This run uses the ASAP7 PDK with modified .lib files. The gates' delay, capacitance and power values were changed, so the results differ from those of the original ASAP7. The other PDK files (.lef, .gds, wire RC) are unchanged.

<file path="src/rtl/pc_gen.sv">
// Program-counter generator: sequential, jump, branch and trap next-PC selection,
// with a one-entry pending redirect held across stalls. Optional macro: PC_GEN_MISALIGN_EN.
module pc_gen #(
  parameter int               XLEN      = 32,
  parameter logic [XLEN-1:0]  RESET_VEC = '0
) (
  input  logic            clk,
  input  logic            rst,
  input  logic [2:0]      pc_sel,
  input  logic            taken,
  input  logic            stall,
  input  logic [XLEN-1:0] rs1,
  input  logic [XLEN-1:0] imm,
  input  logic            trap,
  input  logic [XLEN-1:0] trap_vec,
  output logic [XLEN-1:0] pc,
  output logic            redirect,
  output logic            misalign,
  output logic [XLEN-1:0] bad_addr
);

  localparam logic [2:0] SEL_ADD4   = 3'd1;
  localparam logic [2:0] SEL_JAL    = 3'd2;
  localparam logic [2:0] SEL_JALR   = 3'd3;
  localparam logic [2:0] SEL_BRANCH = 3'd4;

  localparam logic [XLEN-1:0] STEP     = XLEN'(4);
  localparam logic [XLEN-1:0] CLR_BIT0 = {{(XLEN-1){1'b1}}, 1'b0};

  // K_SEQ moves by +4 (no redirect); K_JUMP changes flow and may be held pending.
  typedef enum logic [1:0] {
    K_HOLD,
    K_SEQ,
    K_JUMP
  } kind_e;

  logic [XLEN-1:0] pc_q, pc_d;
  logic            pend_v_q, pend_v_d;
  logic [XLEN-1:0] pend_t_q, pend_t_d;
  logic            redirect_q, redirect_d;

  kind_e           sel_kind;
  logic [XLEN-1:0] sel_tgt;
  logic [XLEN-1:0] load_tgt;
  logic            tgt_bad;

  always_comb begin
    sel_kind = K_HOLD;
    sel_tgt  = pc_q;
    case (pc_sel)
      SEL_ADD4: begin
        sel_kind = K_SEQ;
        sel_tgt  = pc_q + STEP;
      end
      SEL_JAL: begin
        sel_kind = K_JUMP;
        sel_tgt  = pc_q + imm;
      end
      SEL_JALR: begin
        sel_kind = K_JUMP;
        sel_tgt  = (rs1 + imm) & CLR_BIT0;
      end
      SEL_BRANCH: begin
        if (taken) begin
          sel_kind = K_JUMP;
          sel_tgt  = pc_q + imm;
        end else begin
          sel_kind = K_SEQ;
          sel_tgt  = pc_q + STEP;
        end
      end
      default: begin
        sel_kind = K_HOLD;
        sel_tgt  = pc_q;
      end
    endcase
  end

`ifdef PC_GEN_MISALIGN_EN
  // Misaligned targets are rejected outright rather than silently rounded.
  logic            misalign_q, misalign_d;
  logic [XLEN-1:0] bad_addr_q, bad_addr_d;

  assign tgt_bad  = |sel_tgt[1:0];
  assign load_tgt = sel_tgt;
`else
  assign tgt_bad  = 1'b0;
  assign load_tgt = sel_tgt & ~XLEN'(3);
`endif

  always_comb begin
    pc_d       = pc_q;
    pend_v_d   = pend_v_q;
    pend_t_d   = pend_t_q;
    redirect_d = 1'b0;
`ifdef PC_GEN_MISALIGN_EN
    misalign_d = 1'b0;
    bad_addr_d = bad_addr_q;
`endif
    if (trap) begin
      pc_d       = trap_vec;
      pend_v_d   = 1'b0;
      redirect_d = 1'b1;
    end else if (stall) begin
      // Only flow changes survive a stall; sequential steps are refetched later.
      if (sel_kind == K_JUMP) begin
        if (tgt_bad) begin
`ifdef PC_GEN_MISALIGN_EN
          misalign_d = 1'b1;
          bad_addr_d = sel_tgt;
`endif
        end else begin
          pend_v_d = 1'b1;
          pend_t_d = load_tgt;
        end
      end
    end else if (pend_v_q) begin
      pc_d       = pend_t_q;
      pend_v_d   = 1'b0;
      redirect_d = 1'b1;
    end else if (sel_kind != K_HOLD) begin
      if (tgt_bad) begin
`ifdef PC_GEN_MISALIGN_EN
        misalign_d = 1'b1;
        bad_addr_d = sel_tgt;
`endif
      end else begin
        pc_d       = load_tgt;
        redirect_d = (sel_kind == K_JUMP);
      end
    end
  end

  always_ff @(posedge clk or posedge rst) begin
    if (rst) begin
      pc_q       <= RESET_VEC;
      pend_v_q   <= 1'b0;
      pend_t_q   <= '0;
      redirect_q <= 1'b0;
    end else begin
      pc_q       <= pc_d;
      pend_v_q   <= pend_v_d;
      pend_t_q   <= pend_t_d;
      redirect_q <= redirect_d;
    end
  end

`ifdef PC_GEN_MISALIGN_EN
  always_ff @(posedge clk or posedge rst) begin
    if (rst) begin
      misalign_q <= 1'b0;
      bad_addr_q <= '0;
    end else begin
      misalign_q <= misalign_d;
      bad_addr_q <= bad_addr_d;
    end
  end

  assign misalign = misalign_q;
  assign bad_addr = bad_addr_q;
`else
  assign misalign = 1'b0;
  assign bad_addr = '0;
`endif

  assign pc       = pc_q;
  assign redirect = redirect_q;

endmodule

</file>
<file path="config.mk">
export PLATFORM = asap7
export DESIGN_NAME = pc_gen
export DESIGN_NICKNAME = d
export VERILOG_FILES = /design/src/rtl/pc_gen.sv
export SDC_FILE = /design/constraint.sdc
export NUM_CORES = 1
export LEC_CHECK = 0
export BC_NLDM_LIB_FILES = /design/modified/asap7sc7p5t_AO_RVT_FF_nldm_211120.lib /design/modified/asap7sc7p5t_INVBUF_RVT_FF_nldm_220122.lib /design/modified/asap7sc7p5t_OA_RVT_FF_nldm_211120.lib /design/modified/asap7sc7p5t_SIMPLE_RVT_FF_nldm_211120.lib /design/modified/asap7sc7p5t_SEQ_RVT_FF_nldm_220123.lib
export BUFFER_PORTS_ARGS = -buffer_cell BUFx2_ASAP7_75t_R
export CORE_ASPECT_RATIO = 1.25
export CORE_MARGIN = 1
export CORE_UTILIZATION = 64
export CORNER = BC
export DETAILED_ROUTE_END_ITERATION = 12
export PLACE_DENSITY = 0.94
export SETUP_SLACK_MARGIN = 15.0
export SYNTH_ARGS = -nofsm -noshare
export SYNTH_HDL_FRONTEND = slang
export SYNTH_SLANG_ARGS = --single-unit
export TNS_END_PERCENT = 30
</file>
<file path="constraint.sdc">
# times in ps, capacitances in fF
create_clock -name clk -period 867 [get_ports clk]
set_clock_uncertainty 15 [all_clocks]
set_input_delay 86.7 -clock clk [delete_from_list [all_inputs] [get_ports clk]]
set_output_delay 86.7 -clock clk [all_outputs]
set_load 1 [all_outputs]
</file>
<file path="asap7_excerpts/config.mk">
# Some lines of asap7/config.mk
# The design's config.mk overrides what is set with ?=.
export DONT_USE_CELLS          = *x1p*_ASAP7* *xp*_ASAP7*
export DONT_USE_CELLS          += SDF* ICG*
export IO_PLACER_H             ?= M4
export IO_PLACER_V             ?= M5
export PLACE_DENSITY ?= 0.60
export MIN_ROUTING_LAYER       ?= M2
export MIN_CLK_ROUTING_LAYER   ?= M4
export MAX_ROUTING_LAYER       ?= M7
</file>
<file path="asap7_excerpts/tech.lef">
# Some lines of asap7/lef/asap7_tech_1x_201209.lef
LAYER M1
  TYPE ROUTING ;
  DIRECTION VERTICAL ;
  PITCH 0.036 ;
  WIDTH 0.018 ;
END M1
LAYER M2
  TYPE ROUTING ;
  DIRECTION HORIZONTAL ;
  WIDTH 0.018 ;
  PITCH 0.045 0.036 ;
END M2
LAYER M3
  TYPE ROUTING ;
  DIRECTION VERTICAL ;
  PITCH 0.036 ;
  WIDTH 0.018 ;
END M3
LAYER M4
  TYPE ROUTING ;
  DIRECTION HORIZONTAL ;
  PITCH 0.048 ;
  WIDTH 0.024 ;
END M4
LAYER M5
  TYPE ROUTING ;
  DIRECTION VERTICAL ;
  PITCH 0.048 ;
  WIDTH 0.024 ;
END M5
LAYER M6
  TYPE ROUTING ;
  DIRECTION HORIZONTAL ;
  PITCH 0.064 ;
  WIDTH 0.032 ;
END M6
LAYER M7
  TYPE ROUTING ;
  DIRECTION VERTICAL ;
  PITCH 0.064 ;
  WIDTH 0.032 ;
  TYPE ROUTING ;
  DIRECTION VERTICAL ;
END M7
# Some lines of asap7/lef/asap7sc7p5t_28_R_1x_220121a.lef
SITE asap7sc7p5t
  CLASS CORE ;
  SIZE 0.054 BY 0.270 ;
END asap7sc7p5t
</file>
<file path="asap7_excerpts/setRC.tcl">
# Some lines of asap7/setRC.tcl
# kohm/um and fF/um, for estimates until the routed wires are extracted.
set_layer_rc -layer M2 -resistance 4.62311E-02 -capacitance 1.84542E-01
set_layer_rc -layer M3 -resistance 3.63251E-02 -capacitance 1.53955E-01
set_layer_rc -layer M4 -resistance 2.03083E-02 -capacitance 1.89434E-01
set_layer_rc -layer M5 -resistance 1.93005E-02 -capacitance 1.71593E-01
set_layer_rc -layer M6 -resistance 1.18619E-02 -capacitance 1.76146E-01
set_layer_rc -layer M7 -resistance 1.25311E-02 -capacitance 1.47030E-01
set_wire_rc -signal -resistance 3.23151E-02 -capacitance 1.73323E-01
set_wire_rc -clock -resistance 5.13971E-02 -capacitance 1.44549E-01
</file>
<file path="asap7_excerpts/modified/cells.lib">
/* Modified .lib (not the original ASAP7 values) */
/* Excerpt of the modified library that the flow read. Cells: for some kinds of gate, the type with
   the most total area after synthesis of the first run. Some cells of the worst setup path after
   layout of the first run are included. Some of that path's arcs have their delay table, with only
   the index points near the path's slews and loads. Of an arc's conditions, only those that set its
   delay on the path are kept. Further tables are examples, with their first few index points only.
   All files have the units and conditions of the first. Everything else is left out. */
/* /design/modified/asap7sc7p5t_AO_RVT_FF_nldm_211120.lib (modified) */
library (asap7sc7p5t_AO_RVT_FF_nldm_211120) {
  delay_model : table_lookup;
  capacitive_load_unit (1,ff);
  leakage_power_unit : "1pW";
  time_unit : "1ps";
  voltage_unit : "1V";
  nom_voltage : 0.77;
  lu_table_template (delay_template_7x7_x1) {
    variable_1 : input_net_transition;
    variable_2 : total_output_net_capacitance;
  }
  power_lut_template (power_template_7x7_x1) {
    variable_1 : input_transition_time;
    variable_2 : total_output_net_capacitance;
  }
  cell (AO211x2_ASAP7_75t_R) {
    area : 0.23328;
    pin (Y) {
      direction : output;
      function : "(A1 * A2) + (B) + (C)";
      max_capacitance : 92.16;
      timing () {
        related_pin : "C";
        timing_sense : positive_unate;
        timing_type : combinational;
        when : "(A1 * !A2 * !B)";
        cell_fall (delay_template_7x7_x1) {
          index_1 ("20, 40, 80, 160");
          index_2 ("1.44, 2.88, 5.76");
          values ( \
            "23.7562, 26.6813, 31.5401", \
            "28.2903, 31.3127, 36.2913", \
            "34.579, 37.648, 42.6566", \
            "42.4287, 45.8349, 51.051" \
          );
        }
      }
    }
    pin (A1) {
      direction : input;
      capacitance : 0.74928;
      rise_capacitance : 0.737602;
      fall_capacitance : 0.74928;
    }
    pin (A2) {
      direction : input;
      capacitance : 0.710013;
      rise_capacitance : 0.70327;
      fall_capacitance : 0.710013;
    }
    pin (B) {
      direction : input;
      capacitance : 0.677838;
      rise_capacitance : 0.666351;
      fall_capacitance : 0.677838;
    }
    pin (C) {
      direction : input;
      capacitance : 0.708049;
      rise_capacitance : 0.708049;
      fall_capacitance : 0.706542;
    }
  }
  cell (AO21x1_ASAP7_75t_R) {
    area : 0.08748;
    leakage_power () {
      value : 34.4463;
    }
    pin (Y) {
      direction : output;
      function : "(A1 * A2) + (B)";
      max_capacitance : 46.08;
      internal_power () {
        related_pin : "B";
        when : "(!A1 * !A2)";
        rise_power (power_template_7x7_x1) {
          index_1 ("5, 10");
          index_2 ("0.72, 1.44");
          values ( \
            "0.145739, 0.152595", \
            "0.138741, 0.144383" \
          );
        }
      }
    }
    pin (A1) {
      direction : input;
      capacitance : 0.465006;
      rise_capacitance : 0.465006;
      fall_capacitance : 0.458698;
    }
    pin (A2) {
      direction : input;
      capacitance : 0.47563;
      rise_capacitance : 0.47563;
      fall_capacitance : 0.475501;
    }
    pin (B) {
      direction : input;
      capacitance : 0.475847;
      rise_capacitance : 0.470113;
      fall_capacitance : 0.475847;
    }
  }
}
/* /design/modified/asap7sc7p5t_INVBUF_RVT_FF_nldm_220122.lib (modified) */
library (asap7sc7p5t_INVBUF_RVT_FF_nldm_211120) {
  lu_table_template (delay_template_7x7_x1) {
    variable_1 : input_net_transition;
    variable_2 : total_output_net_capacitance;
  }
  cell (BUFx2_ASAP7_75t_R) {
    area : 0.0729;
    leakage_power () {
      value : 43.4893;
    }
    pin (Y) {
      direction : output;
      function : "A";
      max_capacitance : 92.16;
      timing () {
        related_pin : "A";
        timing_sense : positive_unate;
        timing_type : combinational;
        cell_fall (delay_template_7x7_x1) {
          index_1 ("5, 10, 20");
          index_2 ("5.76, 11.52");
          values ( \
            "31.8504, 43.2353", \
            "34.4913, 45.8728", \
            "39.636, 50.9482" \
          );
        }
      }
    }
    pin (A) {
      direction : input;
      capacitance : 0.455863;
      rise_capacitance : 0.455863;
      fall_capacitance : 0.455598;
    }
  }
  cell (INVx1_ASAP7_75t_R) {
    area : 0.04374;
    leakage_power () {
      value : 26.4191;
    }
    pin (Y) {
      direction : output;
      function : "!A";
      max_capacitance : 46.08;
      timing () {
        related_pin : "A";
        timing_sense : negative_unate;
        timing_type : combinational;
        cell_rise (delay_template_7x7_x1) {
          index_1 ("20, 40, 80, 160");
          index_2 ("0.72, 1.44, 2.88");
          values ( \
            "11.2054, 14.9054, 20.7358", \
            "14.9416, 19.8482, 27.6585", \
            "20.0826, 26.8194, 37.2307", \
            "27.571, 36.5138, 50.3857" \
          );
        }
      }
    }
    pin (A) {
      direction : input;
      capacitance : 0.69739;
      rise_capacitance : 0.697352;
      fall_capacitance : 0.69739;
    }
  }
}
/* /design/modified/asap7sc7p5t_OA_RVT_FF_nldm_211120.lib (modified) */
library (asap7sc7p5t_OA_RVT_FF_nldm_211120) {
  lu_table_template (delay_template_7x7_x1) {
    variable_1 : input_net_transition;
    variable_2 : total_output_net_capacitance;
  }
  cell (OA211x2_ASAP7_75t_R) {
    area : 0.11664;
    leakage_power () {
      value : 69.2181;
    }
    pin (Y) {
      direction : output;
      function : "(A1 * B * C) + (A2 * B * C)";
      max_capacitance : 92.16;
    }
    pin (A1) {
      direction : input;
      capacitance : 0.546578;
      rise_capacitance : 0.542005;
      fall_capacitance : 0.546578;
    }
    pin (A2) {
      direction : input;
      capacitance : 0.576123;
      rise_capacitance : 0.575768;
      fall_capacitance : 0.576123;
    }
    pin (B) {
      direction : input;
      capacitance : 0.441387;
      rise_capacitance : 0.441387;
      fall_capacitance : 0.434594;
    }
    pin (C) {
      direction : input;
      capacitance : 0.451734;
      rise_capacitance : 0.451734;
      fall_capacitance : 0.443533;
    }
  }
  cell (OA33x2_ASAP7_75t_R) {
    area : 0.1458;
    pin (Y) {
      direction : output;
      function : "(A1 * B1) + (A1 * B2) + (A1 * B3) + (A2 * B1) + (A2 * B2) + (A2 * B3) + (A3 * B1) + (A3 * B2) + (A3 * B3)";
      max_capacitance : 92.16;
      timing () {
        related_pin : "B1";
        timing_sense : positive_unate;
        timing_type : combinational;
        when : "(A1 * !A2 * !A3 * !B2 * !B3)";
        cell_fall (delay_template_7x7_x1) {
          index_1 ("10, 20, 40");
          index_2 ("1.44, 2.88");
          values ( \
            "51.1189, 57.3846", \
            "54.0677, 60.3303", \
            "59.7246, 66.0873" \
          );
        }
      }
    }
    pin (A1) {
      direction : input;
      capacitance : 0.584316;
      rise_capacitance : 0.5834;
      fall_capacitance : 0.584316;
    }
    pin (A2) {
      direction : input;
      capacitance : 0.554901;
      rise_capacitance : 0.553623;
      fall_capacitance : 0.554901;
    }
    pin (A3) {
      direction : input;
      capacitance : 0.619677;
      rise_capacitance : 0.619677;
      fall_capacitance : 0.612423;
    }
    pin (B1) {
      direction : input;
      capacitance : 0.618965;
      rise_capacitance : 0.611327;
      fall_capacitance : 0.618965;
    }
    pin (B2) {
      direction : input;
      capacitance : 0.599346;
      rise_capacitance : 0.591645;
      fall_capacitance : 0.599346;
    }
    pin (B3) {
      direction : input;
      capacitance : 0.655373;
      rise_capacitance : 0.655373;
      fall_capacitance : 0.655058;
    }
  }
}
/* /design/modified/asap7sc7p5t_SIMPLE_RVT_FF_nldm_211120.lib (modified) */
library (asap7sc7p5t_SIMPLE_RVT_FF_nldm_250407) {
  lu_table_template (delay_template_7x7) {
    variable_1 : input_net_transition;
    variable_2 : total_output_net_capacitance;
  }
  power_lut_template (power_template_7x7) {
    variable_1 : input_transition_time;
    variable_2 : total_output_net_capacitance;
  }
  cell (AND2x2_ASAP7_75t_R) {
    area : 0.08748;
    cell_leakage_power : 71.2838;
    leakage_power () {
      value : 71.2838;
    }
    pin (Y) {
      direction : output;
      function : "(A * B)";
      max_capacitance : 92.16;
      internal_power () {
        related_pin : "B";
        rise_power (power_template_7x7) {
          index_1 ("5, 10");
          index_2 ("1.44, 2.88");
          values ( \
            "0.762266, 0.787721", \
            "0.750739, 0.772989" \
          );
        }
      }
    }
    pin (A) {
      direction : input;
      capacitance : 0.503319;
      rise_capacitance : 0.503319;
      fall_capacitance : 0.49327;
    }
    pin (B) {
      direction : input;
      capacitance : 0.51354;
      rise_capacitance : 0.512764;
      fall_capacitance : 0.51354;
    }
  }
  cell (AND4x1_ASAP7_75t_R) {
    area : 0.10206;
    pin (Y) {
      direction : output;
      function : "(A * B * C * D)";
      max_capacitance : 46.08;
      timing () {
        related_pin : "C";
        timing_sense : positive_unate;
        timing_type : combinational;
        cell_rise (delay_template_7x7) {
          index_1 ("20, 40");
          index_2 ("1.44, 2.88");
          values ( \
            "52.0685, 61.6317", \
            "56.6046, 66.3817" \
          );
        }
      }
    }
    pin (A) {
      direction : input;
      capacitance : 0.585255;
      rise_capacitance : 0.584185;
      fall_capacitance : 0.585255;
    }
    pin (B) {
      direction : input;
      capacitance : 0.546335;
      rise_capacitance : 0.546335;
      fall_capacitance : 0.536951;
    }
    pin (C) {
      direction : input;
      capacitance : 0.544779;
      rise_capacitance : 0.544779;
      fall_capacitance : 0.534562;
    }
    pin (D) {
      direction : input;
      capacitance : 0.56075;
      rise_capacitance : 0.56075;
      fall_capacitance : 0.549885;
    }
  }
  cell (MAJx2_ASAP7_75t_R) {
    area : 0.13122;
    cell_leakage_power : 67.5153;
    leakage_power () {
      value : 67.5153;
    }
    pin (Y) {
      direction : output;
      function : "(A * B) + (A * C) + (B * C)";
      max_capacitance : 92.16;
      timing () {
        related_pin : "A";
        timing_sense : positive_unate;
        timing_type : combinational;
        cell_rise (delay_template_7x7) {
          index_1 ("5, 10");
          index_2 ("1.44, 2.88, 5.76");
          values ( \
            "30.3099, 34.9992, 43.0213", \
            "32.9442, 37.6263, 45.6288" \
          );
        }
      }
    }
    pin (A) {
      direction : input;
      capacitance : 0.561076;
      rise_capacitance : 0.561076;
      fall_capacitance : 0.560816;
    }
    pin (B) {
      direction : input;
      capacitance : 1.06309;
      rise_capacitance : 1.0537;
      fall_capacitance : 1.06309;
    }
    pin (C) {
      direction : input;
      capacitance : 0.915501;
      rise_capacitance : 0.913334;
      fall_capacitance : 0.915501;
    }
  }
  cell (NAND2x1_ASAP7_75t_R) {
    area : 0.08748;
    cell_leakage_power : 54.7671;
    leakage_power () {
      value : 54.7671;
    }
    pin (Y) {
      direction : output;
      function : "(!A) + (!B)";
      max_capacitance : 46.08;
      timing () {
        related_pin : "A";
        timing_sense : negative_unate;
        timing_type : combinational;
        cell_rise (delay_template_7x7) {
          index_1 ("80, 160, 320");
          index_2 ("11.52, 23.04, 46.08");
          values ( \
            "118.034, 175.361, 289.253", \
            "159.539, 227.839, 342.874", \
            "218.866, 309.021, 447.818" \
          );
        }
      }
    }
    pin (A) {
      direction : input;
      capacitance : 0.863184;
      rise_capacitance : 0.863184;
      fall_capacitance : 0.836248;
    }
    pin (B) {
      direction : input;
      capacitance : 0.86444;
      rise_capacitance : 0.863152;
      fall_capacitance : 0.86444;
    }
  }
  cell (NOR2x1_ASAP7_75t_R) {
    area : 0.08748;
    cell_leakage_power : 23.3952;
    leakage_power () {
      value : 23.3952;
    }
    pin (Y) {
      direction : output;
      function : "(!A * !B)";
      max_capacitance : 46.08;
      timing () {
        related_pin : "A";
        timing_sense : negative_unate;
        timing_type : combinational;
        cell_fall (delay_template_7x7) {
          index_1 ("10, 20, 40");
          index_2 ("11.52, 23.04, 46.08");
          values ( \
            "54.6213, 97.6127, 183.48", \
            "59.7756, 102.809, 188.76", \
            "70.2142, 113.278, 199.186" \
          );
        }
      }
    }
    pin (A) {
      direction : input;
      capacitance : 0.784397;
      rise_capacitance : 0.75798;
      fall_capacitance : 0.784397;
    }
    pin (B) {
      direction : input;
      capacitance : 0.795017;
      rise_capacitance : 0.795017;
      fall_capacitance : 0.793606;
    }
  }
  cell (OR3x1_ASAP7_75t_R) {
    area : 0.08748;
    cell_leakage_power : 55.3331;
    leakage_power () {
      value : 55.3331;
    }
    pin (Y) {
      direction : output;
      function : "(A) + (B) + (C)";
      max_capacitance : 46.08;
      timing () {
        related_pin : "A";
        timing_sense : positive_unate;
        timing_type : combinational;
        cell_rise (delay_template_7x7) {
          index_1 ("5, 10");
          index_2 ("0.72, 1.44");
          values ( \
            "10.4848, 12.6694", \
            "11.9618, 14.1492" \
          );
        }
      }
    }
    pin (A) {
      direction : input;
      capacitance : 0.692917;
      rise_capacitance : 0.692917;
      fall_capacitance : 0.691615;
    }
    pin (B) {
      direction : input;
      capacitance : 0.649978;
      rise_capacitance : 0.637548;
      fall_capacitance : 0.649978;
    }
    pin (C) {
      direction : input;
      capacitance : 0.685044;
      rise_capacitance : 0.671153;
      fall_capacitance : 0.685044;
    }
  }
  cell (TIEHIx1_ASAP7_75t_R) {
    area : 0.04374;
    cell_leakage_power : 0.596744;
    leakage_power () {
      value : 0.596744;
    }
    pin (H) {
      direction : output;
      function : "1";
    }
  }
  cell (XNOR2x2_ASAP7_75t_R) {
    area : 0.16038;
    cell_leakage_power : 69.4643;
    leakage_power () {
      value : 69.4643;
    }
    pin (Y) {
      direction : output;
      function : "(A * B) + (!A * !B)";
      max_capacitance : 92.16;
      timing () {
        related_pin : "A";
        timing_sense : non_unate;
        timing_type : combinational;
        cell_rise (delay_template_7x7) {
          index_1 ("5, 10, 20");
          index_2 ("1.44, 2.88");
          values ( \
            "22.3941, 24.8429", \
            "23.642, 26.0966", \
            "25.8259, 28.2774" \
          );
        }
      }
    }
    pin (A) {
      direction : input;
      capacitance : 1.14717;
      rise_capacitance : 1.14038;
      fall_capacitance : 1.14717;
    }
    pin (B) {
      direction : input;
      capacitance : 1.0752;
      rise_capacitance : 1.0752;
      fall_capacitance : 0.97331;
    }
  }
}
/* /design/modified/asap7sc7p5t_SEQ_RVT_FF_nldm_220123.lib (modified) */
library (asap7sc7p5t_SEQ_RVT_FF_nldm_220123) {
  lu_table_template (delay_template_7x7) {
    variable_1 : input_net_transition;
    variable_2 : total_output_net_capacitance;
  }
  power_lut_template (passive_power_template_7x1) {
    variable_1 : input_transition_time;
  }
  cell (DFFASRHQNx1_ASAP7_75t_R) {
    area : 0.37908;
    leakage_power () {
      value : 72.455;
    }
    pin (QN) {
      direction : output;
      function : "IQN";
      max_capacitance : 46.08;
      timing () {
        related_pin : "CLK";
        timing_sense : non_unate;
        timing_type : rising_edge;
        cell_rise (delay_template_7x7) {
          index_1 ("5, 10, 20");
          index_2 ("0.72, 1.44, 2.88");
          values ( \
            "66.1296, 72.4517, 82.8867", \
            "68.8416, 75.1818, 85.6218", \
            "73.6886, 80.0295, 90.4686" \
          );
        }
      }
    }
    pin (CLK) {
      direction : input;
      capacitance : 0.488057;
      rise_capacitance : 0.488057;
      fall_capacitance : 0.487869;
      internal_power () {
        when : "(!D * !RESETN * !SETN * !QN)";
        rise_power (passive_power_template_7x1) {
          index_1 ("5, 10, 20");
          values ( \
            "0.60879, 0.599981, 0.591449" \
          );
        }
      }
    }
    pin (D) {
      direction : input;
      capacitance : 0.604726;
      rise_capacitance : 0.604726;
      fall_capacitance : 0.601896;
    }
    pin (RESETN) {
      direction : input;
      capacitance : 0.778822;
      rise_capacitance : 0.778822;
      fall_capacitance : 0.776294;
    }
    pin (SETN) {
      direction : input;
      capacitance : 1.12953;
      rise_capacitance : 1.12725;
      fall_capacitance : 1.12953;
    }
    ff (IQN,IQNN) {
      clear : "!SETN";
      clocked_on : "CLK";
      next_state : "!D";
      preset : "!RESETN";
    }
  }
}
</file>
(results with the modified .lib)
### Word-level counts from Yosys, hierarchy flattened

Index checks and enable logic that the tools add are counted.

| word-level totals | value |
|---|---|
| latch bits | 0 |
| memories | 0 |
| RAM bits | 0 |
| bits in read-only memories | 0 |
| register bits after elaboration | 64 |
| logic and storage cells | 35 |

| cells by class | value |
|---|---|
| order comparisons | 0 |
| reductions and logical operators | 5 |
| equality and inequality tests | 7 |
| add/sub/neg operators | 3 |
| multiplexer cells | 15 |
| bitwise operators | 1 |
| divide/modulo/power cells | 0 |
| shift operators | 0 |
| multipliers | 0 |

Operator list:

| cell | count |
|---|---|
| $mux W32 | 5 |
| $pmux W32 S4 | 1 |
| $add A32 B32 Y32 | 2 |
| $add A32 B3 Y32 const B | 1 |
| $mux W1 | 7 |
| $eq A3 B2 Y1 const B | 2 |
| $pmux W2 S3 | 1 |
| $eq A3 B1 Y1 const B | 1 |
| $eq A3 B3 Y1 const B | 1 |
| $ne A3 B1 Y1 const B | 1 |
| $reduce_and A3 Y1 | 1 |
| $reduce_bool A3 Y1 | 1 |
| $eq A2 B2 Y1 const B | 1 |
| $mux W2 | 1 |
| $ne A2 B1 Y1 const B | 1 |
| $reduce_and A2 Y1 | 1 |
| $reduce_bool A2 Y1 | 1 |
| $reduce_or A2 Y1 | 1 |
| $not A1 Y1 | 1 |

### Logic depth before layout (Yosys ltp)

Gate-level depths: netlist of the first run.

| depth | value |
|---|---|
| depth after elaboration | 8 |
| mapped depth | 12 |
| gate-level depth less buffers | 10 |

### Least setup slack after synthesis of the first run

Ideal clock, no wire load.

| timing | value |
|---|---|
| path kind | in2reg |
| start | input port imm[2] |
| end | register pc_q[20], in the netlist pc[20] |
| buffers on the path | 1 |
| setup time | 27.2 ps |
| stages on the path | 11 |
| data required time | 824.8 ps |
| slack | 348.5 ps |
| arrival time | 476.3 ps |
| path through | BUFx4f -> AND2x2 -> OA222x2 -> MAJx2 -> AO221x1 -> AO21x1 -> AND3x1 -> XNOR2x2 -> OA221x2 -> AOI211x1 -> OA21x2 |

| between the ends | value |
|---|---|
| word-level cells in the longest chain between the ends | 7 |

Ends and longest elaborated chain:

| element | line | RTL |
|---|---|---|
| from (decl) | 13 | `input logic [XLEN-1:0] imm,` |
| $add A32 B32 Y32 | 57, 66 |  |
| $mux W32 | 64 | `if (taken) begin` |
| $pmux W32 S4 * | 50 | `case (pc_sel)` |
| $mux W32 * | 121 | `end else if (sel_kind != K_HOLD) begin` |
| $mux W32 * | 117 | `end else if (pend_v_q) begin` |
| $mux W32 * | 104 | `end else if (stall) begin` |
| $mux W32 * | 100 | `if (trap) begin` |
| to (signal assigned) | 141 | `pc_q <= pc_d;` |
| to (decl) | 37 | `logic [XLEN-1:0] pc_q, pc_d;` |

Every way passes the cells marked *; elsewhere a longest branch is shown, timed or not. The select of a mux whose other input is x is not followed.
A chain may end at the register's enable or synchronous reset.

### Final worst setup path of the first run

| timing | value |
|---|---|
| start | input port pc_sel[0] |
| end | register pc_q[12], in the netlist pc[12] |

| between the ends | value |
|---|---|
| word-level cells in the longest chain between the ends | 6 |

Ends and longest elaborated chain:

| element | line | RTL |
|---|---|---|
| from (decl) | 9 | `input logic [2:0] pc_sel,` |
| $eq A3 B2 Y1, or another cell as far along | 50 |  |
| $reduce_or A2 Y1 (no source line) / $pmux W32 S4 (equally long branches) | -- |  |
| $pmux W2 S3 / $mux W32 (equally long branches) | 50, 121 |  |
| $reduce_bool A2 Y1 / $mux W32 (equally long branches) | 121, 117 |  |
| $reduce_bool A3 Y1 (no source line) / $mux W32 (equally long branches) | -- |  |
| $reduce_and A2 Y1 (no source line) / $mux W32 (equally long branches) | -- |  |

Parallel ways exist; a longest one is shown, timed or not. The select of a mux whose other input is x is not followed.

### The excerpt's cells in the synthesized netlist of the first run

Instances and area:

| cell | count | area (um2) |
|---|---|---|
| DFFASRHQNx1 | 64 | 24.261 |
| AND2x2 | 138 | 12.072 |
| AO21x1 | 134 | 11.722 |
| XNOR2x2 | 66 | 10.585 |
| BUFx2 | 110 | 8.019 |
| OA211x2 | 47 | 5.482 |
| MAJx2 | 40 | 5.249 |
| OR3x1 | 39 | 3.412 |
| NAND2x1 | 36 | 3.149 |
| NOR2x1 | 30 | 2.624 |
| AO211x2 | 11 | 2.566 |
| INVx1 | 57 | 2.493 |
| AND4x1 | 10 | 1.021 |
| OA33x2 | 1 | 0.146 |
| TIEHIx1 | 1 | 0.044 |
| other types (32) | 400 | 50.316 |
| all cells | 1,184 | 143.161 |

### Worst setup path after layout of the first run, arc by arc

Extracted parasitics: loads include the wires, and delays are computed at the effective capacitance, not at the whole load.

| start of the path | value |
|---|---|
| path kind | in2reg |
| input arrival | 86.7 ps |

Arcs:

| cell | pins | edge in and out | wire delay to the input (ps) | slew at the input (ps) | fanout | load (fF) | arc delay (ps) | output arrival (ps) |
|---|---|---|---|---|---|---|---|---|
| BUFx2 | A to Y | fall to fall | 0.1 | 0.2 | 10 | 8.43 | 33.9 | 120.6 |
| INVx1 | A to Y | fall to rise | 1.9 | 41.8 | 2 | 1.39 | 19.8 | 142.3 |
| AND4x1 | C to Y | rise to rise | 0.1 | 23.8 | 2 | 1.83 | 55.5 | 197.9 |
| NOR2x1 | A to Y | rise to fall | 0.0 | 34.1 | 25 | 22.80 | 106.4 | 304.3 |
| NAND2x1 | A to Y | fall to rise | 2.1 | 203.0 | 15 | 14.15 | 191.8 | 498.2 |
| OAI21x1 | B to Y | rise to fall | 0.7 | 244.6 | 1 | 0.88 | 43.3 | 542.2 |
| AO211x2 | C to Y | fall to fall | 0.1 | 66.8 | 2 | 1.57 | 32.7 | 575.0 |
| OA33x2 | B1 to Y | fall to fall | 0.2 | 11.1 | 1 | 0.87 | 49.0 | 624.2 |
| OA22x2 | A2 to Y | fall to fall | 0.1 | 22.6 | 2 | 1.09 | 41.7 | 665.9 |
| AO21x1 | A2 to Y | fall to fall | 0.1 | 15.4 | 1 | 0.80 | 19.5 | 685.5 |
| OA21x2 | A2 to Y | fall to fall | 0.1 | 11.0 | 1 | 0.68 | 32.9 | 718.5 |

| end of the path | value |
|---|---|
| arrival time | 718.5 ps |
| data required time | 923.9 ps |
| slack | 205.4 ps |

(results with the modified .lib)
==> results of run 1 <==
## metal layers
metal / global-route usage / share of wire
M2: 0.2829 / 0.26
M3: 0.3490 / 0.54
M4: 0.03457 / 0.13
M5: 0.05833 / 0.064
M6: 0 / 0.00028
M7: 0 / 0
## synth_stat cells, drive strengths merged, types with 10 or more instances
cell,n,area (µm²)
NOR2,30,2.624
AOI21,38,4.432
BUF,122,9.390
XNOR2,66,10.59
AND4,11,1.137
OA211,47,5.482
OA21,51,5.205
XOR2,55,8.821
AND2,138,12.07
MAJ,40,5.249
OA31,10,2.187
OR2,31,2.712
OR4,18,1.837
OR3,39,3.412
INV,63,3.033
AO21,134,11.72
AND3,45,3.937
AO22,21,2.756
DFFASRHQN,64,24.26
NAND2,36,3.149
AO211,11,2.566
AO221,26,3.791
OAI21,24,2.799
AO32,11,1.283
## power by group
part | total (mW) | leakage, nW | internal (mW) | switching, mW
Combinational | 0.446 | 48.8 | 0.266 | 0.180
Clock | 0.0979 | 0.576 | 0.0590 | 0.0389
Sequential | 0.271 | 2.89 | 0.239 | 0.0324
## stage by stage
step           power [mW]    util  instance area [µm²]  setup WS, ps  hold WS (ps)
2_1_floorplan      0.6601       -                147.3         348.5         44.73
3_3_place_gp       0.7100  0.6912                151.9         149.6         47.11
3_5_place_dp       0.7154  0.6919                152.0         138.2         48.18
4_1_cts            0.8084  0.6986                153.5         221.4         1.406
5_1_grt            0.8313  0.6993                153.6         194.4         1.407
6_report           0.8153  0.6993                153.6         205.4         3.430
## registers in the layout, indices dropped and copies added, names as in the netlist
name / cells
redirect: 1
pc: 32
pend_v_q: 1
pend_t_q: 30
## worst max-delay path by stage
stage          slack, ps  endpoint
2_1_floorplan        348    pc[20]
3_3_place_gp         150    pc[12]
3_5_place_dp         138    pc[12]
4_1_cts              221    pc[12]
5_1_grt              194    pc[12]
6_report             205    pc[12]
## worst max-delay path: stages
cell and delay, ps:
BUFx2 34, INVx1 20, AND4x1 55, NOR2x1 106
NAND2x1 192, OAI21x1 43, AO211x2 33, OA33x2 49
OA22x2 42, AO21x1 19, OA21x2 33
## logic make-up after synthesis
group           Yosys count
compound gates          415
xor+xnor                121
fa+ha+maj                40
buf+inv                 185
flops                    64
other cells               2
simple gates            357
## area by class of cell
| class | instances | share of cell area |
|---|---|---|
| multi-input combinational | 933 | 0.6926 |
| sequential | 64 | 0.1579 |
| timing repair buffer | 144 | 0.06929 |
| tie | 97 | 0.02762 |
| tap | 122 | 0.02316 |
| inverter | 63 | 0.01984 |
| clock buffer | 12 | 0.007973 |
| clock inverter | 4 | 0.001614 |
==> reports/metrics.yaml, run 1 <==
cts:
  cts.repair.resized: 0
  cts_tree: "built"
  cts-htree-levels: 3
  hold_buffers: 0
  path_clk_slew_ps: 26
  cts-buffers-inserted: 9
  clockBufferDepth: 2
  cts_root_buffer: "BUFx4"
  clock_latency_ps: 79
  cts_sinks: 64
  cts_setup_buffers: 0
critical_path:
  cp.required_ps: 924
  timing.rr.end: "pc[12]"
  crit_path_start: "pc_sel[0]"
  endpoint_kind: "flip-flop"
  r2r_cells: 9
  r2r_slack_ps: 292
  path_class: "in2reg"
  r2r-start: "pc[2]"
  worstPathArrival_ps: 718
  startpoint_type: "primary input"
  crit_path_max_fanout: 25
floorplan:
  dieArea_um2: 287.9
  ios: 170
  die_h_um: 18.72
  initial_core_util: 0.6517
  std_cell_rows: 61
  coreArea_um2: 219.7
  fp.dieW_um: 15.38
detailed_routing:
  routed_wl_um: 3620
  drt_first_pass_iters: 4
  viasPerCell: 8.385
  ant_nets: 0
  wl_m3_um: 1966
  drtIter0Drc: 325
  m2_length_um: 956
  drcViolationCount: 0
  drt-wirelength-per-cell_um: 2.516
  m4_wirelength_um: 464
  vias: 12066
placement:
  dp_hpwl_um: 2948
  io_buffers: 136
  dp_cells: 1421
  routabilityCongestion: 0.6713
sta:
  rsz0062_at_grt: "false"
  setup_tns_ps: 0
  final_hold_viol_count: 0
  worst_slew_pin_slew_ps: 278.8
  setup_viol: 0
  period_needed_ps: 661.6
  fmax_mhz: 1511
  slew_headroom: 0.1288
  slew_violations: 0
  period_share: 0.7631
yosys:
  async_flop_share: 1.000
  ys_ff_latch: 64
  synth_cell_types: 47
  synth_comb_area_leader: "compound AO/OA/AOI/OAI gates"
  synth-simple-area-share: 0.2255
  synth_xor_area_frac: 0.1356
  synth_fa_ha_area_frac: 0.03666
  synth-compound-area-share: 0.3455
  syn_avg_cell_area_um2: 0.1209
  seq_area_frac_synth: 0.1695
  synth_flop_cell: "DFFASRHQNx1"
  synth_cells: 1184
  syn_area_um2: 143.2
  yosys_warnings: 1
min_path:
  hold_path_end: "pc[26]"
  min_from: "trap_vec[26]"
  hold_path_depth: 3
  hp-class: "in2reg"
global_routing:
  grt_pass1_vias: 10912
  grt_max_degree: 65
  overflow: 0
  grt_pass1_wl_um: 5475
  gr-usage-all-layers: 0.1503
pwr:
  ir_drop_mv: 2.117
  leakagePower_nw: 52.25
  powerDensity_mw_per_mm2: 5307
cells_and_area:
  final_nets: 1416
  stdcell_count: 1439
  antenna_cells_inserted: 0
  layout_common_cells: "AND2x2 (138), BUFx2 (138), AO21x1 (134)"
  nFillCells: 1125
  area_growth_pct: 7.302
  drive_gt1_frac: 0.4822
  multiInputGateArea_um2: 106.4
  seq_area_um2: 24.26
outcome:
  run_status: "complete, no violations"
job:
  cap_violations: 0
(Power assumes the default switching activity.)
==> run 2: changes to the inputs <==
--- a/config.mk
+++ b/config.mk
@@ -9,10 +9,10 @@
 export BUFFER_PORTS_ARGS = -buffer_cell BUFx2_ASAP7_75t_R
 export CORE_ASPECT_RATIO = 1.25
 export CORE_MARGIN = 1
-export CORE_UTILIZATION = 64
+export CORE_UTILIZATION = 59
 export CORNER = BC
 export DETAILED_ROUTE_END_ITERATION = 12
-export PLACE_DENSITY = 0.94
+export PLACE_DENSITY = 0.89
 export SETUP_SLACK_MARGIN = 15.0
 export SYNTH_ARGS = -nofsm -noshare
 export SYNTH_HDL_FRONTEND = slang
==> constraint.sdc (replaced) <==
# times in ps, capacitances in fF
create_clock -name clk -period 610 [get_ports clk]
set_clock_uncertainty 15 [all_clocks]
set_input_delay 61 -clock clk [delete_from_list [all_inputs] [get_ports clk]]
set_output_delay 61 -clock clk [all_outputs]
set_load 1 [all_outputs]
(results with the modified .lib)
==> run 2 against run 1 <==
  * Cell area is 2.0% higher
  * Die area is 7.5% higher
  * Sequential share of layout area is 0.31 points lower
  * Power is 44% higher
  * Highest routed layer is now M5
==> reports/metrics.yaml, run 2 (synthesis results as in run 1) <==
sta:
  slew_headroom: 0.3579
  worst_slew_pin_slew_ps: 205.5
  fin_hold_ws_ps: 4.325
  fmax_mhz: 1757
  setup_tns_ps: 0
  rsz0062_at_grt: "false"
  setup_viol: 0
  slew_violations: 0
  period_needed_ps: 569.2
  final_hold_viol_count: 0
  period_share: 0.9332
critical_path:
  r2r-start: "pc[2]"
  path_class: "reg2reg"
  r2r_cells: 9
  cp.required_ps: 666
  crit_path_max_fanout: 7
  timing.rr.end: "pc[12]"
  worstPathArrival_ps: 625
  startpoint_type: "flip-flop"
  endpoint_kind: "flip-flop"
  r2r_slack_ps: 41
pwr:
  powerDensity_mw_per_mm2: 7477
  pwr-share-clk: 0.122
  swShare: 0.3062
  p_int_uw: 812.7
  p_seq_frac: 0.326
  power_switching_uw: 358.7
  ir_drop_mv: 2.266
  p_comb_frac: 0.553
  leakagePower_nw: 53.34
min_path:
  hold_path_depth: 4
  hold_path_end: "pc[8]"
  min_from: "trap_vec[8]"
  hp-class: "in2reg"
cells_and_area:
  nFillCells: 1362
  largest_reg_flops: 32
  layout_commonest_cell: "BUFx2"
  area_growth_pct: 9.441
  drive_gt1_frac: 0.4956
  antenna_cells_inserted: 0
  layout_common_cells: "BUFx2 (161), AND2x2 (138), AO21x1 (134)"
  final_nets: 1452
detailed_routing:
  drt_first_pass_iters: 4
  vias: 12159
  drt-wirelength-per-cell_um: 2.511
  m4_wirelength_um: 445
  m2_length_um: 1031
  drtIter0Drc: 325
  drcViolationCount: 0
  routed_wl_um: 3716
  viasPerCell: 8.216
  ant_nets: 0
  wl_m3_um: 2051
cts:
  cts_root_buffer: "BUFx4"
  clockBufferDepth: 2
  clock_latency_ps: 78
  cts-buffers-inserted: 9
  cts_setup_buffers: 0
  cts_tree: "built"
  cts-htree-levels: 3
  cts_sinks: 64
  path_clk_slew_ps: 26
placement:
  routabilityCongestion: 0.6286
  io_buffers: 136
  dp_hpwl_um: 3050
global_routing:
  overflow: 0
  grt_pass1_wl_um: 5611
  grt_pass1_vias: 11040
  grt_max_degree: 43
  gr-usage-all-layers: 0.1424
floorplan:
  std_cell_rows: 64
  coreArea_um2: 239.8
  fp.dieW_um: 15.93
  ios: 170
  die_h_um: 19.42
  dieArea_um2: 309.3
  initial_core_util: 0.5970
outcome:
  run_status: "complete, no violations"
job:
  cap_violations: 0
-- run 2: stage by stage --
step	util	instance area, µm²	setup WS [ps]	std cells	power [mW]
floorplan	-	147.3	117.2	1279	0.9382
global placement	0.6389	153.2	34.71	1439	1.015
detailed placement	0.6395	153.4	22.90	1440	1.022
CTS	0.6533	156.7	45.43	1480	1.162
global route	0.6533	156.7	31.45	1480	1.195
finish	0.6533	156.7	40.78	1480	1.171
-- run 2: layer usage --
| metal | vias to the layer above | GRT usage | part of all wire |
|---|---|---|---|
| M6 | 0 | 0 | 0 |
| M5 | 0 | 0.04440 | 0.050 |
| M4 | 167 | 0.03474 | 0.12 |
| M1 | 4435 | - | - |
| M2 | 6552 | 0.2723 | 0.28 |
| M7 | - | 0 | 0 |
| M3 | 1005 | 0.3299 | 0.55 |
-- run 2: power by group through the flow --
stage,Sequential (mW),Combinational (mW),Clock [mW]
after floorplan,0.365,0.573,0
after global placement,0.388,0.627,0
after detailed placement,0.388,0.633,0
after CTS,0.381,0.640,0.141
after global routing,0.383,0.665,0.147
final,0.382,0.647,0.142
-- run 2: how the worst max path moves through the flow --
stage,start,to,slack (ps),cells after the start
after global placement,pc_sel[0],pc[12],35,11
final,pc[2],pc[12],41,9
after detailed placement,pc_sel[0],pc[12],23,11
after global routing,pc[2],pc[12],31,9
after floorplan,imm[2],pc[20],117,11
after CTS,pc[2],pc[12],45,9
-- run 2: critical path, cell delays in order (launching register included) --
cell,delay (ps)
DFFASRHQNx1,133
NAND2x1,58
AND4x2,79
OA21x2,45
OA21x2,49
NOR3x1,30
OA33x2,56
OA22x2,42
AO21x1,20
OA21x2,33
-- run 2: area by class of cell --
cell class,instances,area [µm²],area share
sequential,64,24.26,0.1548
timing repair buffer,180,13.52,0.08626
clock buffer,12,1.268,0.008096
clock inverter,3,0.2187,0.001396
tie,97,4.243,0.02708
multi-input combinational,933,106.4,0.6790
inverter,63,3.047,0.01945
tap,128,3.732,0.02382
-- run 2: timing repair --
item	4_1_cts	5_1_grt
gates resized for setup	0	0
endpoints found under the hold margin	41	0
hold buffers	25	0
endpoints found under the setup margin	0	0
==> run 3: changes to the inputs <==
--- a/config.mk
+++ b/config.mk
@@ -7,9 +7,11 @@
 export LEC_CHECK = 0
 export BC_NLDM_LIB_FILES = /design/modified/asap7sc7p5t_AO_RVT_FF_nldm_211120.lib /design/modified/asap7sc7p5t_INVBUF_RVT_FF_nldm_220122.lib /design/modified/asap7sc7p5t_OA_RVT_FF_nldm_211120.lib /design/modified/asap7sc7p5t_SIMPLE_RVT_FF_nldm_211120.lib /design/modified/asap7sc7p5t_SEQ_RVT_FF_nldm_220123.lib
 export BUFFER_PORTS_ARGS = -buffer_cell BUFx2_ASAP7_75t_R
+export CELL_PAD_IN_SITES_DETAIL_PLACEMENT = 1
+export CELL_PAD_IN_SITES_GLOBAL_PLACEMENT = 2
 export CORE_ASPECT_RATIO = 1.25
 export CORE_MARGIN = 1
-export CORE_UTILIZATION = 59
+export CORE_UTILIZATION = 38
 export CORNER = BC
 export DETAILED_ROUTE_END_ITERATION = 12
 export PLACE_DENSITY = 0.89
(results with the modified .lib)
==> run 3 against run 2 <==
  * Setup slack about the same
  * Non-clock buffer count decreased by 9
  * Core utilization decreased by 23 points
  * Clock power increased by 49%
  * Combinational power increased by 2%
  * Critical endpoint unchanged
  * Largest cell class unchanged
==> reports/metrics.yaml, run 3 (synthesis results as in run 1) <==
outcome:
  run_status: "complete, no violations"
critical_path:
  critPathBufInv: 0
  cpPeakStageDelay_ps: 131
  path_class: "reg2reg"
  cpLargestDelayFamily: "compound AO/OA/AOI/OAI gates"
  crit_path_max_fanout: 7
  worstPathArrival_ps: 613
  path_common_cell: "OA21x2"
  critPathSlowestCell: "DFFASRHQNx1"
  startpoint_type: "flip-flop"
  endpoint_kind: "flip-flop"
  cp.required_ps: 654
  worstPathCellList: "NAND2x1 -> AND4x2 -> OA21x2 -> OA21x2 -> NOR3x1 -> OA33x2 -> OA22x2 -> AO21x1 -> OA21x2"
detailed_routing:
  m4_wirelength_um: 329
  drt-wirelength-per-cell_um: 2.863
  routed_wl_um: 4306
  viasPerCell: 7.938
  vias: 11939
  ant_nets: 0
  drcViolationCount: 0
  m2_length_um: 1426
  wl_m3_um: 2409
  drt_first_pass_iters: 4
  drtIter0Drc: 277
cells_and_area:
  layout_commonest_cell: "BUFx2"
  final_nets: 1443
  area_growth_pct: 10.39
  antenna_cells_inserted: 0
  fin_util: 0.4221
  layout_common_cells: "BUFx2 (145), AND2x2 (138), AO21x1 (134)"
  largest_reg_flops: 32
  stdcell_count: 1504
  drive_gt1_frac: 0.4926
sta:
  slew_headroom: 0.5498
  rsz0062_at_grt: "false"
  period_needed_ps: 569.2
  setup_viol: 0
  final_hold_viol_count: 0
  slew_violations: 0
  period_share: 0.9332
  fmax_mhz: 1757
  fin_hold_ws_ps: 1.744
  setup_tns_ps: 0
  worst_slew_pin_slew_ps: 144.1
placement:
  dp_cells: 1479
  dp_hpwl_um: 3598
  io_buffers: 136
  routabilityCongestion: 0.6051
pwr:
  powerDensity_mw_per_mm2: 7899
  leakagePower_nw: 53.72
  ir_drop_mv: 2.907
min_path:
  hp-class: "in2reg"
cts:
  cts-htree-levels: 3
  cts_root_buffer: "BUFx8"
  path_clk_slew_ps: 20
  cts-buffers-inserted: 9
  clockBufferDepth: 2
  cts_tree: "built"
  clock_latency_ps: 68
  cts_sinks: 64
floorplan:
  std_cell_rows: 80
  ios: 170
  coreArea_um2: 374.4
  fp.dieW_um: 19.36
  initial_core_util: 0.3824
  die_h_um: 23.70
  dieArea_um2: 458.8
job:
  cap_violations: 0
global_routing:
  grt_pass1_wl_um: 6325
  grt_max_degree: 40
  gr-usage-all-layers: 0.1118
  grt_pass1_vias: 11277
  overflow: 0
## run 3: metal layers
layer | part of all wire | GRT usage
M7 | 0.00023 | 0
M6 | 0 | 0
M5 | 0.032 | 0.02423
M4 | 0.076 | 0.02779
M3 | 0.56 | 0.2666
M2 | 0.33 | 0.2163
## run 3: metrics by stage
step           total power, mW  worst slack, ps  area [µm²]
2_1_floorplan           0.9382            117.2       147.3
3_3_place_gp             1.034            52.97       154.9
3_5_place_dp             1.040            50.85       155.1
4_1_cts                  1.246            44.33       158.0
5_1_grt                  1.279            31.60       158.0
6_report                 1.248            40.77       158.0
## run 3: path summary, 6_finish.rpt
path                         startpoint            to  slack (ps)  cells past startpoint
max                               pc[2]        pc[12]          41                      9
min                        trap_vec[19]        pc[19]           2                      3
max reg2reg                       pc[2]        pc[12]          41                      9
min reg2reg                pend_t_q[30]  pend_t_q[30]          49                      1
max in group asynchronous           rst        pc[24]         428                      4
min in group asynchronous           rst  pend_t_q[19]          12                      3
## run 3: worst register-to-register path: cells and delay by family, from the launching register on
kind | cells | stage delay [ps]
simple gates | 3 | 168
flops | 1 | 131
compound gates | 6 | 246
## run 3: timing repair
action | 4_1_cts | 5_1_grt
hold buffers | 8 | 1
setup buffers | 0 | 0
endpoints found under the hold margin | 36 | 1
setup endpoints to repair | 0 | 0
resized for setup | 0 | 0
## run 3: where the power goes
group	internal (mW)	leakage (nW)	switching (mW)
clock	0.151	0.984	0.0597
sequential	0.339	2.89	0.0408
combinational	0.390	49.9	0.268
total	0.880	53.7	0.369
## run 3: area by class of cell
type,instances,area [µm²]
Clock buffer,13,2.070
Multi-Input combinational cell,933,106.4
Sequential cell,64,24.26
Tap cell,160,4.666
Tie cell,97,4.243
Fill cell,2518,216.4
Inverter,63,3.047
Clock inverter,3,0.1895
Timing Repair Buffer,171,13.17
